<file path="src/rtl/tl_pkg.sv">
// TileLink-UL opcode enums and beat arithmetic shared by the ROM path blocks.
package tl_pkg;

    typedef enum logic [2:0] {
        PUT_FULL_DATA    = 3'd0,
        PUT_PARTIAL_DATA = 3'd1,
        ARITHMETIC_DATA  = 3'd2,
        LOGICAL_DATA     = 3'd3,
        GET              = 3'd4,
        INTENT           = 3'd5
    } tl_a_op_e;

    typedef enum logic [2:0] {
        ACCESS_ACK      = 3'd0,
        ACCESS_ACK_DATA = 3'd1
    } tl_d_op_e;

    localparam int unsigned BEAT_CNT_W = 8;

    // Beats-1 for a transfer of 2^size bytes on a bus of 2^beat_log2 bytes.
    function automatic logic [BEAT_CNT_W-1:0] tl_beats_m1(input int unsigned size,
                                                          input int unsigned beat_log2);
        if (size <= beat_log2) return '0;
        return BEAT_CNT_W'((32'd1 << (size - beat_log2)) - 32'd1);
    endfunction

endpackage

</file>
<file path="src/rtl/tl_rom_beat_counter.sv">
// Beat counter for TileLink bursts: index counts up from 0, last flags the final beat.
// Latency: index/last reflect a load or step from the following cycle.
// Backpressure: advances only on step; holds at the final beat once last is set.
module tl_rom_beat_counter
    import tl_pkg::*;
#(
    parameter int unsigned DataWidth = 64,
    parameter int unsigned SizeWidth = 3
) (
    input  logic                  clk_i,
    input  logic                  rst_ni,
    input  logic                  load,
    input  logic [SizeWidth-1:0]  size,
    input  logic                  step,
    output logic [BEAT_CNT_W-1:0] index,
    output logic                  last
);

    localparam int unsigned BeatLog2 = $clog2(DataWidth / 8);

    logic [BEAT_CNT_W-1:0] remain_q;

    always_ff @(posedge clk_i or negedge rst_ni) begin
        if (!rst_ni) begin
            remain_q <= '0;
            index    <= '0;
        end else if (load) begin
            remain_q <= tl_beats_m1(32'(size), BeatLog2);
            index    <= '0;
        end else if (step && !last) begin
            remain_q <= remain_q - BEAT_CNT_W'(1);
            index    <= index + BEAT_CNT_W'(1);
        end
    end

    assign last = (remain_q == '0);

endmodule

</file>
<file path="src/rtl/tl_rom_device.sv">
// TL-UL responder for a synchronous ROM; Get -> AccessAckData bursts, all else -> denied AccessAck.
// Latency: first D beat 2 cycles after A accept, then 1 beat per 2 cycles; optional TL_ROM_DEVICE_ADDR_CHECK_EN.
// Backpressure: one transaction in flight; D fields held while host_d_ready is low, A stalled outside IDLE/DRAIN.
module tl_rom_device
    import tl_pkg::*;
#(
    parameter int unsigned DataWidth   = 64,
    parameter int unsigned AddrWidth   = 56,
    parameter int unsigned SourceWidth = 1,
    parameter int unsigned SinkWidth   = 1,
    parameter int unsigned MaxSize     = 6,
    parameter int unsigned RomDepth    = 512,
    parameter int unsigned SizeWidth   = $clog2(MaxSize + 1),
    parameter int unsigned RomAddrW    = $clog2(RomDepth)
) (
    input  logic                   clk_i,
    input  logic                   rst_ni,
    input  logic                   host_a_valid,
    output logic                   host_a_ready,
    input  logic [2:0]             host_a_opcode,
    input  logic [2:0]             host_a_param,
    input  logic [SizeWidth-1:0]   host_a_size,
    input  logic [SourceWidth-1:0] host_a_source,
    input  logic [AddrWidth-1:0]   host_a_address,
    input  logic [DataWidth/8-1:0] host_a_mask,
    input  logic                   host_a_corrupt,
    input  logic [DataWidth-1:0]   host_a_data,
    output logic                   host_d_valid,
    input  logic                   host_d_ready,
    output logic [2:0]             host_d_opcode,
    output logic [2:0]             host_d_param,
    output logic [SizeWidth-1:0]   host_d_size,
    output logic [SourceWidth-1:0] host_d_source,
    output logic [SinkWidth-1:0]   host_d_sink,
    output logic                   host_d_denied,
    output logic                   host_d_corrupt,
    output logic [DataWidth-1:0]   host_d_data,
    output logic                   rom_req_o,
    output logic [RomAddrW-1:0]    rom_addr_o,
    input  logic [DataWidth-1:0]   rom_data_i
);

    localparam int unsigned BeatLog2 = $clog2(DataWidth / 8);
`ifdef TL_ROM_DEVICE_ADDR_CHECK_EN
    localparam int unsigned WordW = AddrWidth - BeatLog2;
`else
    localparam int unsigned WordW = RomAddrW;
`endif

    typedef enum logic [2:0] {IDLE, READ, RESP, DRAIN, ERR} state_e;

    state_e                  state_q, state_d;
    logic [SizeWidth-1:0]    size_q;
    logic [SourceWidth-1:0]  src_q;
    logic [WordW-1:0]        word_q;
    logic [WordW-1:0]        word_idx;
    logic [DataWidth-1:0]    data_q;
    logic                    alive_q, resp_first_q, oob_q, beat_oob;
    logic [BEAT_CNT_W-1:0]   beat_idx;
    logic                    beat_last, a_fire, d_fire, multi_beat, is_put;
    logic                    unused_sig;

    assign a_fire     = host_a_valid && host_a_ready;
    assign d_fire     = host_d_valid && host_d_ready;
    assign multi_beat = (tl_beats_m1(32'(host_a_size), BeatLog2) != '0);
    assign is_put     = (host_a_opcode == PUT_FULL_DATA) || (host_a_opcode == PUT_PARTIAL_DATA);
    assign word_idx   = word_q + WordW'(beat_idx);
    assign rom_addr_o = word_idx[RomAddrW-1:0];

`ifdef TL_ROM_DEVICE_ADDR_CHECK_EN
    assign beat_oob = (word_idx >= WordW'(RomDepth));
`else
    assign beat_oob = 1'b0;
`endif

    tl_rom_beat_counter #(
        .DataWidth (DataWidth),
        .SizeWidth (SizeWidth)
    ) u_beat_counter (
        .clk_i  (clk_i),
        .rst_ni (rst_ni),
        .load   (a_fire && (state_q == IDLE)),
        .size   (host_a_size),
        .step   ((state_q == RESP && d_fire) || (state_q == DRAIN && a_fire)),
        .index  (beat_idx),
        .last   (beat_last)
    );

    always_ff @(posedge clk_i or negedge rst_ni) begin
        if (!rst_ni) begin
            state_q      <= IDLE;
            alive_q      <= 1'b0;
            size_q       <= '0;
            src_q        <= '0;
            word_q       <= '0;
            data_q       <= '0;
            resp_first_q <= 1'b0;
            oob_q        <= 1'b0;
        end else begin
            state_q      <= state_d;
            alive_q      <= 1'b1;
            resp_first_q <= (state_q == READ);
            if (a_fire && state_q == IDLE) begin
                size_q <= host_a_size;
                src_q  <= host_a_source;
                word_q <= host_a_address[BeatLog2 +: WordW];
            end
            if (state_q == READ) oob_q <= beat_oob;
            // ROM data is only valid the cycle after the strobe; keep it for stalls.
            if (resp_first_q) data_q <= rom_data_i;
        end
    end

    always_comb begin
        state_d = state_q;
        case (state_q)
            IDLE: if (a_fire) begin
                if (host_a_opcode == GET)      state_d = READ;
                else if (is_put && multi_beat) state_d = DRAIN;
                else                           state_d = ERR;
            end
            READ:  state_d = RESP;
            RESP:  if (d_fire) state_d = beat_last ? IDLE : READ;
            DRAIN: if (beat_last) state_d = ERR;
            ERR:   if (d_fire) state_d = IDLE;
            default: state_d = IDLE;
        endcase
    end

    always_comb begin
        host_a_ready   = 1'b0;
        host_d_valid   = 1'b0;
        host_d_opcode  = ACCESS_ACK;
        host_d_denied  = 1'b0;
        host_d_corrupt = 1'b0;
        host_d_data    = '0;
        rom_req_o      = 1'b0;
        case (state_q)
            IDLE:  host_a_ready = alive_q;
            READ:  rom_req_o = !beat_oob;
            RESP: begin
                host_d_valid   = 1'b1;
                host_d_opcode  = ACCESS_ACK_DATA;
                host_d_denied  = oob_q;
                host_d_corrupt = oob_q;
                if (!oob_q) host_d_data = resp_first_q ? rom_data_i : data_q;
            end
            // The final Put beat was taken once last is set; stop accepting.
            DRAIN: host_a_ready = !beat_last;
            ERR: begin
                host_d_valid  = 1'b1;
                host_d_denied = 1'b1;
            end
            default: ;
        endcase
    end

    assign host_d_param  = '0;
    assign host_d_size   = size_q;
    assign host_d_source = src_q;
    assign host_d_sink   = '0;
    assign unused_sig    = ^{host_a_param, host_a_mask, host_a_corrupt, host_a_data, host_a_address};

endmodule
</file>
<file path="config.mk">
export PLATFORM = asap7
export DESIGN_NAME = tl_rom_device
export DESIGN_NICKNAME = d
export VERILOG_FILES = /design/src/rtl/tl_pkg.sv /design/src/rtl/tl_rom_beat_counter.sv /design/src/rtl/tl_rom_device.sv
export SDC_FILE = /design/constraint.sdc
export NUM_CORES = 1
export LEC_CHECK = 0
export ABC_AREA = 0
export BUFFER_PORTS_ARGS = -buffer_cell BUFx2_ASAP7_75t_R
export CORE_MARGIN = 0.75
export CORE_UTILIZATION = 25
export CORNER = TC
export CTS_BUF_LIST = BUFx2_ASAP7_75t_R BUFx4_ASAP7_75t_R BUFx8_ASAP7_75t_R
export CTS_CLUSTER_SIZE = 14
export DETAILED_ROUTE_END_ITERATION = 8
export MAX_ROUTING_LAYER = M5
export PLACE_DENSITY_LB_ADDON = 0.12
export SLEW_MARGIN = 30
export SYNTH_ARGS = -nofsm -noshare
export SYNTH_HDL_FRONTEND = slang
export SYNTH_HIERARCHICAL = 1
export SYNTH_MINIMUM_KEEP_SIZE = 0
export SYNTH_SLANG_ARGS = --single-unit
export TNS_END_PERCENT = 5
</file>
<file path="constraint.sdc">
# times in ps, capacitances in fF
create_clock -name clk_i -period 930 [get_ports clk_i]
set_input_delay 232.5 -clock clk_i [delete_from_list [all_inputs] [get_ports clk_i]]
set_output_delay 232.5 -clock clk_i [all_outputs]
set_load 2 [all_outputs]
</file>
==> Word-level counts from Yosys, hierarchy flattened <==
Cells that the tools add are included.
{ "classes": {"add_sub_neg": 5, "magnitude_cmp": 1, "eq_ne": 10, "shift": 1, "n_mux": 24, "n_reduce_logical": 17} }
{ "op_table": {"columns": ["operator", "n"], "rows": [
  ["$mux W64", 2],
  ["$mux W8", 7],
  ["$shl A1 B32 Y8 const A", 1],
  ["$mux W3", 6],
  ["$sub A8 B1 Y8 const B", 2],
  ["$pmux W3 S5", 1],
  ["$add A9 B8 Y9", 1],
  ["$add A8 B1 Y8 const B", 1],
  ["$logic_not A8 Y1", 1],
  ["$ne A2 B2 Y1 const B", 4],
  ["$reduce_bool A8 Y1", 1],
  ["$logic_and A1 B1 Y1", 7],
  ["$mux W1", 7],
  ["$eq A3 B1 Y1 const B", 2],
  ["$eq A3 B2 Y1 const B", 2],
  ["$eq A3 B3 Y1 const B", 2],
  ["$logic_not A3 Y1", 2],
  ["$reduce_and A4 Y1", 1],
  ["$sub A3 B2 Y4 const B", 1],
  ["$le A3 B2 Y1 const B", 1],
  ["$logic_or A1 B1 Y1", 2],
  ["$pmux W1 S2", 1],
  ["$reduce_bool A2 Y1", 1],
  ["$reduce_or A2 Y1", 1],
  ["$logic_not A1 Y1", 1]
]} }
{ "totals": {"regBits": 98, "in_bits": 207, "out_inout_bits": 89, "elab_cells": 67} }

==> Depth between registers and ports, before layout <==
Gate-level depths: netlist of the first run.
{ "logic_depth": {"ltp_word": 10, "mapped_depth": 12, "depth_no_buf": 10} }

==> Hierarchy <==
Netlist of the first run, hierarchy kept.
{ "by_module_without_submodules": {"columns": ["module", "instances", "cells_per_inst", "area_per_inst_um2", "seq_area_each_um2"], "rows": [
  ["tl_rom_device", 1, 433, 63.729, 31.085],
  ["tl_rom_beat_counter", 1, 98, 14.288, 6.065]
]} }

==> Worst setup path before layout of the first run <==
Ideal clock, no wire load.
{ "synth_path": {"path_type": "flip-flop to output port", "startpoint": "register u_beat_counter.index[0]", "endpoint": "output port rom_addr_o[7]", "t_arrival_ps": 321.8, "required_time_ps": 697.5, "setup_slack_ps": 375.7, "stages_incl_launch_ff": 11, "cell_sequence": "DFFASRHQNx1 -> INVx1 -> AND2x2 -> FAx1 -> INVx1 -> FAx1 -> INVx1 -> MAJx2 -> AO221x1 -> NAND2x1 -> XNOR2x2"} }
{ "synth_via": {"elab_chain_len": 1} }
{ "synth_rtl": {"columns": ["element", "line_no", "rtl"], "rows": [
  ["start: declaration", "tl_rom_beat_counter.sv:15", "output logic [BEAT_CNT_W-1:0] index,"],
  ["start signal: assignment", "tl_rom_beat_counter.sv:32", "index <= index + BEAT_CNT_W'(1);"],
  ["$add A9 B8 Y9", "tl_rom_device.sv:67", "assign word_idx = word_q + WordW'(beat_idx);"],
  ["end: declaration", "tl_rom_device.sv:39", "output logic [RomAddrW-1:0] rom_addr_o,"]
]} }
No other way between the ends.

==> Final worst setup path of the first run <==
Same ends and word-level chain as after synthesis.

==> impl_results.md, run 1 <==
- Status: finished clean
- # setup viols final: 0
- Final min period: 674 ps
- Kind of cell adding the most delay to the critical path: adder cells
- TritonCTS buffer count: 9
- Final hold viol count: 0
- DR iter-0 viols: 89
- Cell Rows: 65
- Wire per inst: 1.88 um
- Clk Latency, worst-skew pair: 69 ps
- Via count: 5563
- Largest net degree at the start of global routing: 67
- Mapped cell area: 78.0 sq um
- PnR worst setup slack: 256 ps
- Reg2reg start: u_beat_counter/remain_q[0]$_DFFE_PN0P_
- Sw Share: 0.381
- TritonRoute pass-1 iters: 3
- Port Buffer Count: 165
- Die Area: 367 sq um
- CTS hold repair buffers: 0
- Fraction of layout cells with a size suffix above 1: 0.480
- First-pass GRT wire length: 2690 um
- GRT overflow: 0
- Worst Setup Start Kind: register
- Slowest stage delay, CP: 80 ps
- Psw: 0.248 mW
- CTS H-tree depth: 3
- Total GRT Usage: 0.0748
- Cells after Synth: 531
- R2r endpoint: u_beat_counter/index[7]$_DFFE_PN0P_
- DPL Wire Length: 1260 um
- Clock Skew: 6.23 ps
- Combinational power share: 0.530
- Final #Nets: 987
- Clock Sinks: 98
- Cts repair resizes: 0
- Worst Path Arrival: 441 ps
- Clock share of power: 0.099
- Top cell type's share of synthesized area: 0.476
- Final Cycle Share: 0.724
- CP Capture Type: primary output
- Max Slew Vio Count: 0
- Synth unique cells: 41
- Power per cell area: 6730 mW/mm^2
- CTS max path bufs: 2
- DRC Markers: 0
- Die width: 19.2 um
- Cells along the critical path: INVx1, AND2x2, FAx1, INVx1, FAx1, INVx1, MAJx2, AO221x1, NAND2x1, XNOR2x2, BUFx2
- Setup TNS: 0 ps
- I/O Pins: 296
- Avg Cell Area, Syn: 0.147 sq um
- CP max FO: 5
- Reg2reg path depth: 10
- Fmax: 1480 MHz
- WHS Path Cells: 1
- R2R setup slack: 493 ps
- CP max stage cell: DFFASRHQNx1
- Postcts setup bufs: 0
- Hold endpoint: data_q[34]$_DFF_PN0_
- CTS tree: built
- RSZ-0062 raised after global routing: false
- Die Height: 19.2 um
- Yosys Warn Count: 33
- CP Class: reg2out
- Drt total wl: 1710 um
- Vias in the first global route: 5453
- Leakage: 70.1 nW
- Core Region: 310 sq um
- Min-Delay Path Class: reg2reg
- Area leader, netlist: DFFASRHQNx1
- WP data required: 698 ps
- Pint: 0.404 mW
- Area Overhead vs Synth: 24.2%
- Post-synthesis sequential area ratio: 0.476
- Root buf cell: BUFx4
- Hold path start: data_q[34]$_DFF_PN0_
- Antenna Nets Post-Route: 0
- Slew Limit Headroom: 0.432
- Top cells by area in the synthesized netlist: DFFASRHQNx1, OA21x2, NAND2x1
- Sequential fraction of design power: 0.371
- CP bufs+invs: 4
- Final Wtd Congestion: 0.619
- Vias per std cell: 6.09
- #FFs+latches synth: 98
- Setup WS pre-CTS: 333 ps
- ANT cells: 0
- Maxcap violations: 0
- Crit path top cell by count: INVx1
- Max rail drop VDD: 1160 uV
- Clock-pin slew on the worst setup and hold paths: 32 ps
- Slew @ Worst Pin: 182 ps
- Initial Utilization: 0.252
-- state kept, by name (all words and copies together), names as in the netlist --
| register | cells |
|---|---|
| data_q | 64 |
| u_beat_counter/index | 8 |
| host_d_source | 1 |
| host_d_size | 3 |
| resp_first_q | 1 |
| state_q | 3 |
| alive_q | 1 |
| u_beat_counter/remain_q | 8 |
| word_q | 9 |
-- cell families after synthesis --
| kind of cell | share of synthesized area |
|---|---|
| simple gates | 0.236 |
| compound gates | 0.175 |
| fa+ha+maj | 0.0136 |
| xor+xnor | 0.0310 |
| buf+inv | 0.0665 |
| other cells | 0.00168 |
| flops | 0.476 |
-- placed cells by master (no fill, tap or decap), drive strengths merged --
cell,netlist,routed
AO221,3,3
AOI21,4,4
AND3,13,13
AO32,2,2
OA211,5,5
AND2,75,75
BUF,39,183
AOI211,1,1
OAI21,13,13
NAND2,76,76
TIELO,1,7
INV,38,43
OR4,5,5
AO22,2,2
OR2,3,3
OAI22,2,2
XNOR2,13,13
XOR2,2,2
MAJ,5,5
AND5,2,2
FA,2,2
AO21,21,21
DFFASRHQN,98,98
OA22,3,3
OR3,8,8
AO211,1,1
AND4,5,5
NOR2,18,18
AOI22,1,1
OA21,68,68
TIEHI,2,99
-- cell type report --
| class | count | area [sq um] |
|---|---|---|
| clock buffers | 11 | 1.06 |
| repair buffers | 172 | 12.7 |
| multi-input cells | 353 | 35.5 |
| well taps | 130 | 3.79 |
| tie cells | 106 | 4.64 |
| inverters | 38 | 1.66 |
| fillers | 1507 | 213 |
| clock inverters | 5 | 0.365 |
| flip-flops and latches | 98 | 37.1 |
-- synth_stat cells --
| cell | n |
|---|---|
| XNOR2x1 | 1 |
| AND3x1 | 11 |
| OR4x2 | 1 |
| AND4x2 | 3 |
| TIEHIx1 | 2 |
| DFFASRHQNx1 | 98 |
| XNOR2x2 | 12 |
| AO211x2 | 1 |
| BUFx3 | 4 |
| BUFx6f | 6 |
| AO32x1 | 2 |
| XOR2x2 | 2 |
| OAI21x1 | 13 |
| NAND2x1 | 76 |
| FAx1 | 2 |
| BUFx12f | 1 |
| AND5x2 | 1 |
| OR3x1 | 8 |
| OA22x2 | 3 |
| TIELOx1 | 1 |
| AO22x1 | 2 |
| AOI211x1 | 1 |
| OA21x2 | 68 |
| AND4x1 | 2 |
| AND5x1 | 1 |
| AND3x2 | 2 |
| AND2x2 | 75 |
| AO221x2 | 1 |
| NOR2x1 | 18 |
| MAJx2 | 5 |
| BUFx2 | 28 |
| OA211x2 | 5 |
| OR2x2 | 3 |
| AO21x2 | 6 |
| OR4x1 | 4 |
| INVx1 | 38 |
| OAI22x1 | 2 |
| AOI21x1 | 4 |
| AO221x1 | 2 |
| AOI22x1 | 1 |
| AO21x1 | 15 |
-- through the flow --
step	utilization	std cells	area, sq um	total power, mW	hold WS, ps
finish	0.313	913	96.9	0.652	53.7
global route	0.313	913	96.9	0.683	54.5
CTS	0.313	913	96.9	0.659	53.9
detailed placement	0.308	897	95.4	0.596	55.0
global placement	0.308	897	95.4	0.592	53.3
floorplan	-	634	82.5	0.524	52.2
-- power groups by stage --
stage	registers, mW	logic [mW]	clock network [mW]
after floorplan	0.236	0.288	0
final	0.242	0.345	0.0645
after global placement	0.246	0.346	0
after CTS	0.243	0.350	0.0667
after global routing	0.246	0.366	0.0711
after detailed placement	0.247	0.348	0
-- per-layer routing --
metal  vias up  routed length (um)  track usage
M5           0                  93       0.0226
M6           0                   0            -
M1        2101                   -            -
M2        3033                 698        0.131
M7           -                   0            -
M3         324                 769        0.108
M4         105                 150       0.0213
-- worst max path at each step --
| stage | to | startpoint | cells after the start |
|---|---|---|---|
| final | rom_addr_o[7] | u_beat_counter/index[0]$_DFFE_PN0P_ | 11 |
| after global placement | rom_addr_o[7] | u_beat_counter/index[0]$_DFFE_PN0P_ | 11 |
| after detailed placement | rom_addr_o[7] | u_beat_counter/index[0]$_DFFE_PN0P_ | 11 |
| after CTS | rom_addr_o[7] | u_beat_counter/index[0]$_DFFE_PN0P_ | 11 |
| after floorplan | rom_addr_o[7] | u_beat_counter/index[0]$_DFFE_PN0P_ | 10 |
| after global routing | rom_addr_o[7] | u_beat_counter/index[0]$_DFFE_PN0P_ | 11 |
(Power assumes the default switching activity.)
==> run 2, diff against run 1 <==
==> constraint.sdc (replaced) <==
# times in ps, capacitances in fF
create_clock -name clk_i -period 670 [get_ports clk_i]
set_input_delay 167.5 -clock clk_i [delete_from_list [all_inputs] [get_ports clk_i]]
set_output_delay 167.5 -clock clk_i [all_outputs]
set_load 2 [all_outputs]
==> run 2 against run 1 <==
  * Count of clock-buffer cells in the layout shrank 2
  * Sequential cell count is the same
  * Sequential power grew 38%
  * Clock power grew 49%
  * Via count is essentially flat
  * Core utilization grew 0.17 points
  * Clock skew shrank 0.92 ps
  * Worst setup slack lost 200 ps
  * First-iteration DRC count grew 20%
==> impl_results.md, run 2 (same netlist as run 1, synthesis figures left out) <==
- Status: finished clean
- Port Buffer Count: 165 (unchanged)
- Largest net degree at the start of global routing: 98 (+46%)
- Clock Skew: 5.32 ps (-0.917 ps)
- Max Slew Vio Count: 0 (unchanged)
- Initial Utilization: 0.252 (unchanged)
- WP data required: 502 ps (-195 ps)
- CP Capture Type: primary output
- Leakage: 71.5 nW (+2.1%)
- Antenna Nets Post-Route: 0 (unchanged)
- Most flops, register: data_q
- CP max FO: 5 (unchanged)
- ANT cells: 0 (unchanged)
- Vias in the first global route: 5413 (-0.73%)
- Slew Limit Headroom: 0.463 (+0.0306)
- Fmax: 1640 MHz
- Worst Setup Start Kind: register
- Reg2reg path depth: 10 (unchanged)
- Drt total wl: 1740 um (+1.3%)
- Die width: 19.2 um (unchanged)
- Wire per inst: 1.90 um (+1.5%)
- Vias per std cell: 6.10 (about the same)
- Clock Sinks: 98 (unchanged)
- Min-Delay Path Class: reg2reg
- RSZ-0062 raised after global routing: false
- CP Class: reg2out
- Final hold viol count: 0 (unchanged)
- Clk Latency, worst-skew pair: 70 ps (about the same)
- Crit path launch: u_beat_counter/index[0]$_DFFE_PN0P_
- Die Area: 367 sq um (unchanged)
- Core Util, Final: 0.314 (+0.00169)
- Crit path capture: rom_addr_o[7]
- Max rail drop VDD: 1340 uV (+15%)
- Root buf cell: BUFx4
- First-pass GRT wire length: 2720 um (+1.2%)
- Slew @ Worst Pin: 172 ps (-9.79 ps)
- R2R setup slack: 226 ps (-267 ps)
- Slowest stage delay, CP: 80 ps (about the same)
- Final #Nets: 986 (-0.10%)
- CTS H-tree depth: 3 (unchanged)
- GRT overflow: 0 (unchanged)
- Worst Path Arrival: 441 ps (about the same)
- Cells along the critical path: INVx1, AND2x2, FAx1, INVx1, FAx1, INVx1, MAJx2, AO221x1, NAND2x1, XNOR2x2, BUFx2
- Worst path depth: 11 (unchanged)
- Reg2reg start: u_beat_counter/remain_q[0]$_DFFE_PN0P_
- Area Overhead vs Synth: 24.8%
- Total GRT Usage: 0.0756 (+0.000817)
- Via count: 5561 (-0.036%)
- Postcts setup bufs: 0 (unchanged)
- DRC Markers: 0 (unchanged)
- Wire length on M4: 125 um (-17%)
- CTS max path bufs: 2 (unchanged)
- M3 WL: 785 um (+2.1%)
- TritonRoute pass-1 iters: 4 (+1)
- DR iter-0 viols: 107 (+20%)
- Final Wtd Congestion: 0.626 (+1.0%)
- Final min period: 609 ps
- Commonest non-fill, non-tap cells in the layout: BUFx2, TIEHIx1, DFFASRHQNx1
- # setup viols final: 0 (unchanged)
- Cell Rows: 65 (unchanged)
- R2r endpoint: u_beat_counter/index[7]$_DFFE_PN0P_
- Setup TNS: 0 ps (unchanged)
- Final Cycle Share: 0.909
- Core Region: 310 sq um (unchanged)
- Die Height: 19.2 um (unchanged)
- Wl on M2: 730 um (+4.6%)
- Fraction of layout cells with a size suffix above 1: 0.480 (-0.000665)
- Largest regs: data_q x64, word_q x9
- Clock-pin slew on the worst setup and hold paths: 34 ps (about the same)
- CTS hold repair buffers: 0 (unchanged)
- Crit path top cell by count: INVx1
- I/O Pins: 296 (unchanged)
- Maxcap violations: 0 (unchanged)
- Kind of cell adding the most delay to the critical path: adder cells
- TritonCTS buffer count: 9 (unchanged)
- Power per cell area: 9400 mW/mm^2 (+40%)
- Cts repair resizes: 0 (unchanged)
- CP max stage cell: DFFASRHQNx1
- CTS tree: built
- Max FFs per register: 64 (unchanged)
- Filler cell count: 1499 (-0.53%)
- Pwr Total: 0.915 mW (+40%)
- Most common cell after layout, fill and taps aside: BUFx2
- DPL Wire Length: 1260 um (-0.13%)
- CP bufs+invs: 4 (unchanged)
## run 2: per-layer routing
layer,vias up,track usage,part of all wire
M7,-,-,0
M6,0,-,0
M5,0,0.0239,0.054
M4,107,0.0186,0.072
M3,269,0.106,0.45
M2,3084,0.139,0.42
M1,2101,-,-
## run 2: worst register-to-register path, stage delays in order, from the launching register on
cell         delay, ps
DFFASRHQNx1         92
AND4x2              49
AND5x1              50
OR3x1               22
AO21x1              34
OAI21x1             14
AND2x2              32
INVx1               25
AO21x1              52
OR3x1               29
AND3x2              27
## run 2: final cells by class
type / instances / area [sq um] / share of cell area
clock buffers: 9 / 0.919 / 0.00943
repair buffers: 171 / 13.0 / 0.134
clock inverters: 7 / 0.656 / 0.00674
flip-flops and latches: 98 / 37.1 / 0.381
well taps: 130 / 3.79 / 0.0389
inverters: 38 / 1.66 / 0.0171
multi-input cells: 353 / 35.5 / 0.365
tie cells: 106 / 4.64 / 0.0476
## run 2: report_power, final
| part | switching [mW] | total [mW] | internal, mW |
|---|---|---|---|
| logic | 0.233 | 0.486 | 0.254 |
| clock network | 0.0655 | 0.0958 | 0.0302 |
| registers | 0.0537 | 0.333 | 0.279 |
## run 2: metrics by stage
step	area (sq um)	hold slack, ps	std cells	worst slack [ps]
5_1_grt	97.4	56.0	912	32.9
6_report	97.4	53.5	912	61.1
3_3_place_gp	95.4	53.3	895	140
4_1_cts	97.0	53.7	911	53.8
2_1_floorplan	82.5	52.2	634	181
3_5_place_dp	95.4	55.0	895	140
## run 2: worst min-delay path by stage
stage | start | end | slack [ps] | cells past startpoint
after floorplan | data_q[34]$_DFF_PN0_ | data_q[34]$_DFF_PN0_ | 52 | 1
after global placement | data_q[34]$_DFF_PN0_ | data_q[34]$_DFF_PN0_ | 53 | 1
after detailed placement | data_q[40]$_DFF_PN0_ | data_q[40]$_DFF_PN0_ | 55 | 1
after CTS | data_q[40]$_DFF_PN0_ | data_q[40]$_DFF_PN0_ | 54 | 1
after global routing | data_q[34]$_DFF_PN0_ | data_q[34]$_DFF_PN0_ | 56 | 1
final | data_q[40]$_DFF_PN0_ | data_q[40]$_DFF_PN0_ | 53 | 1
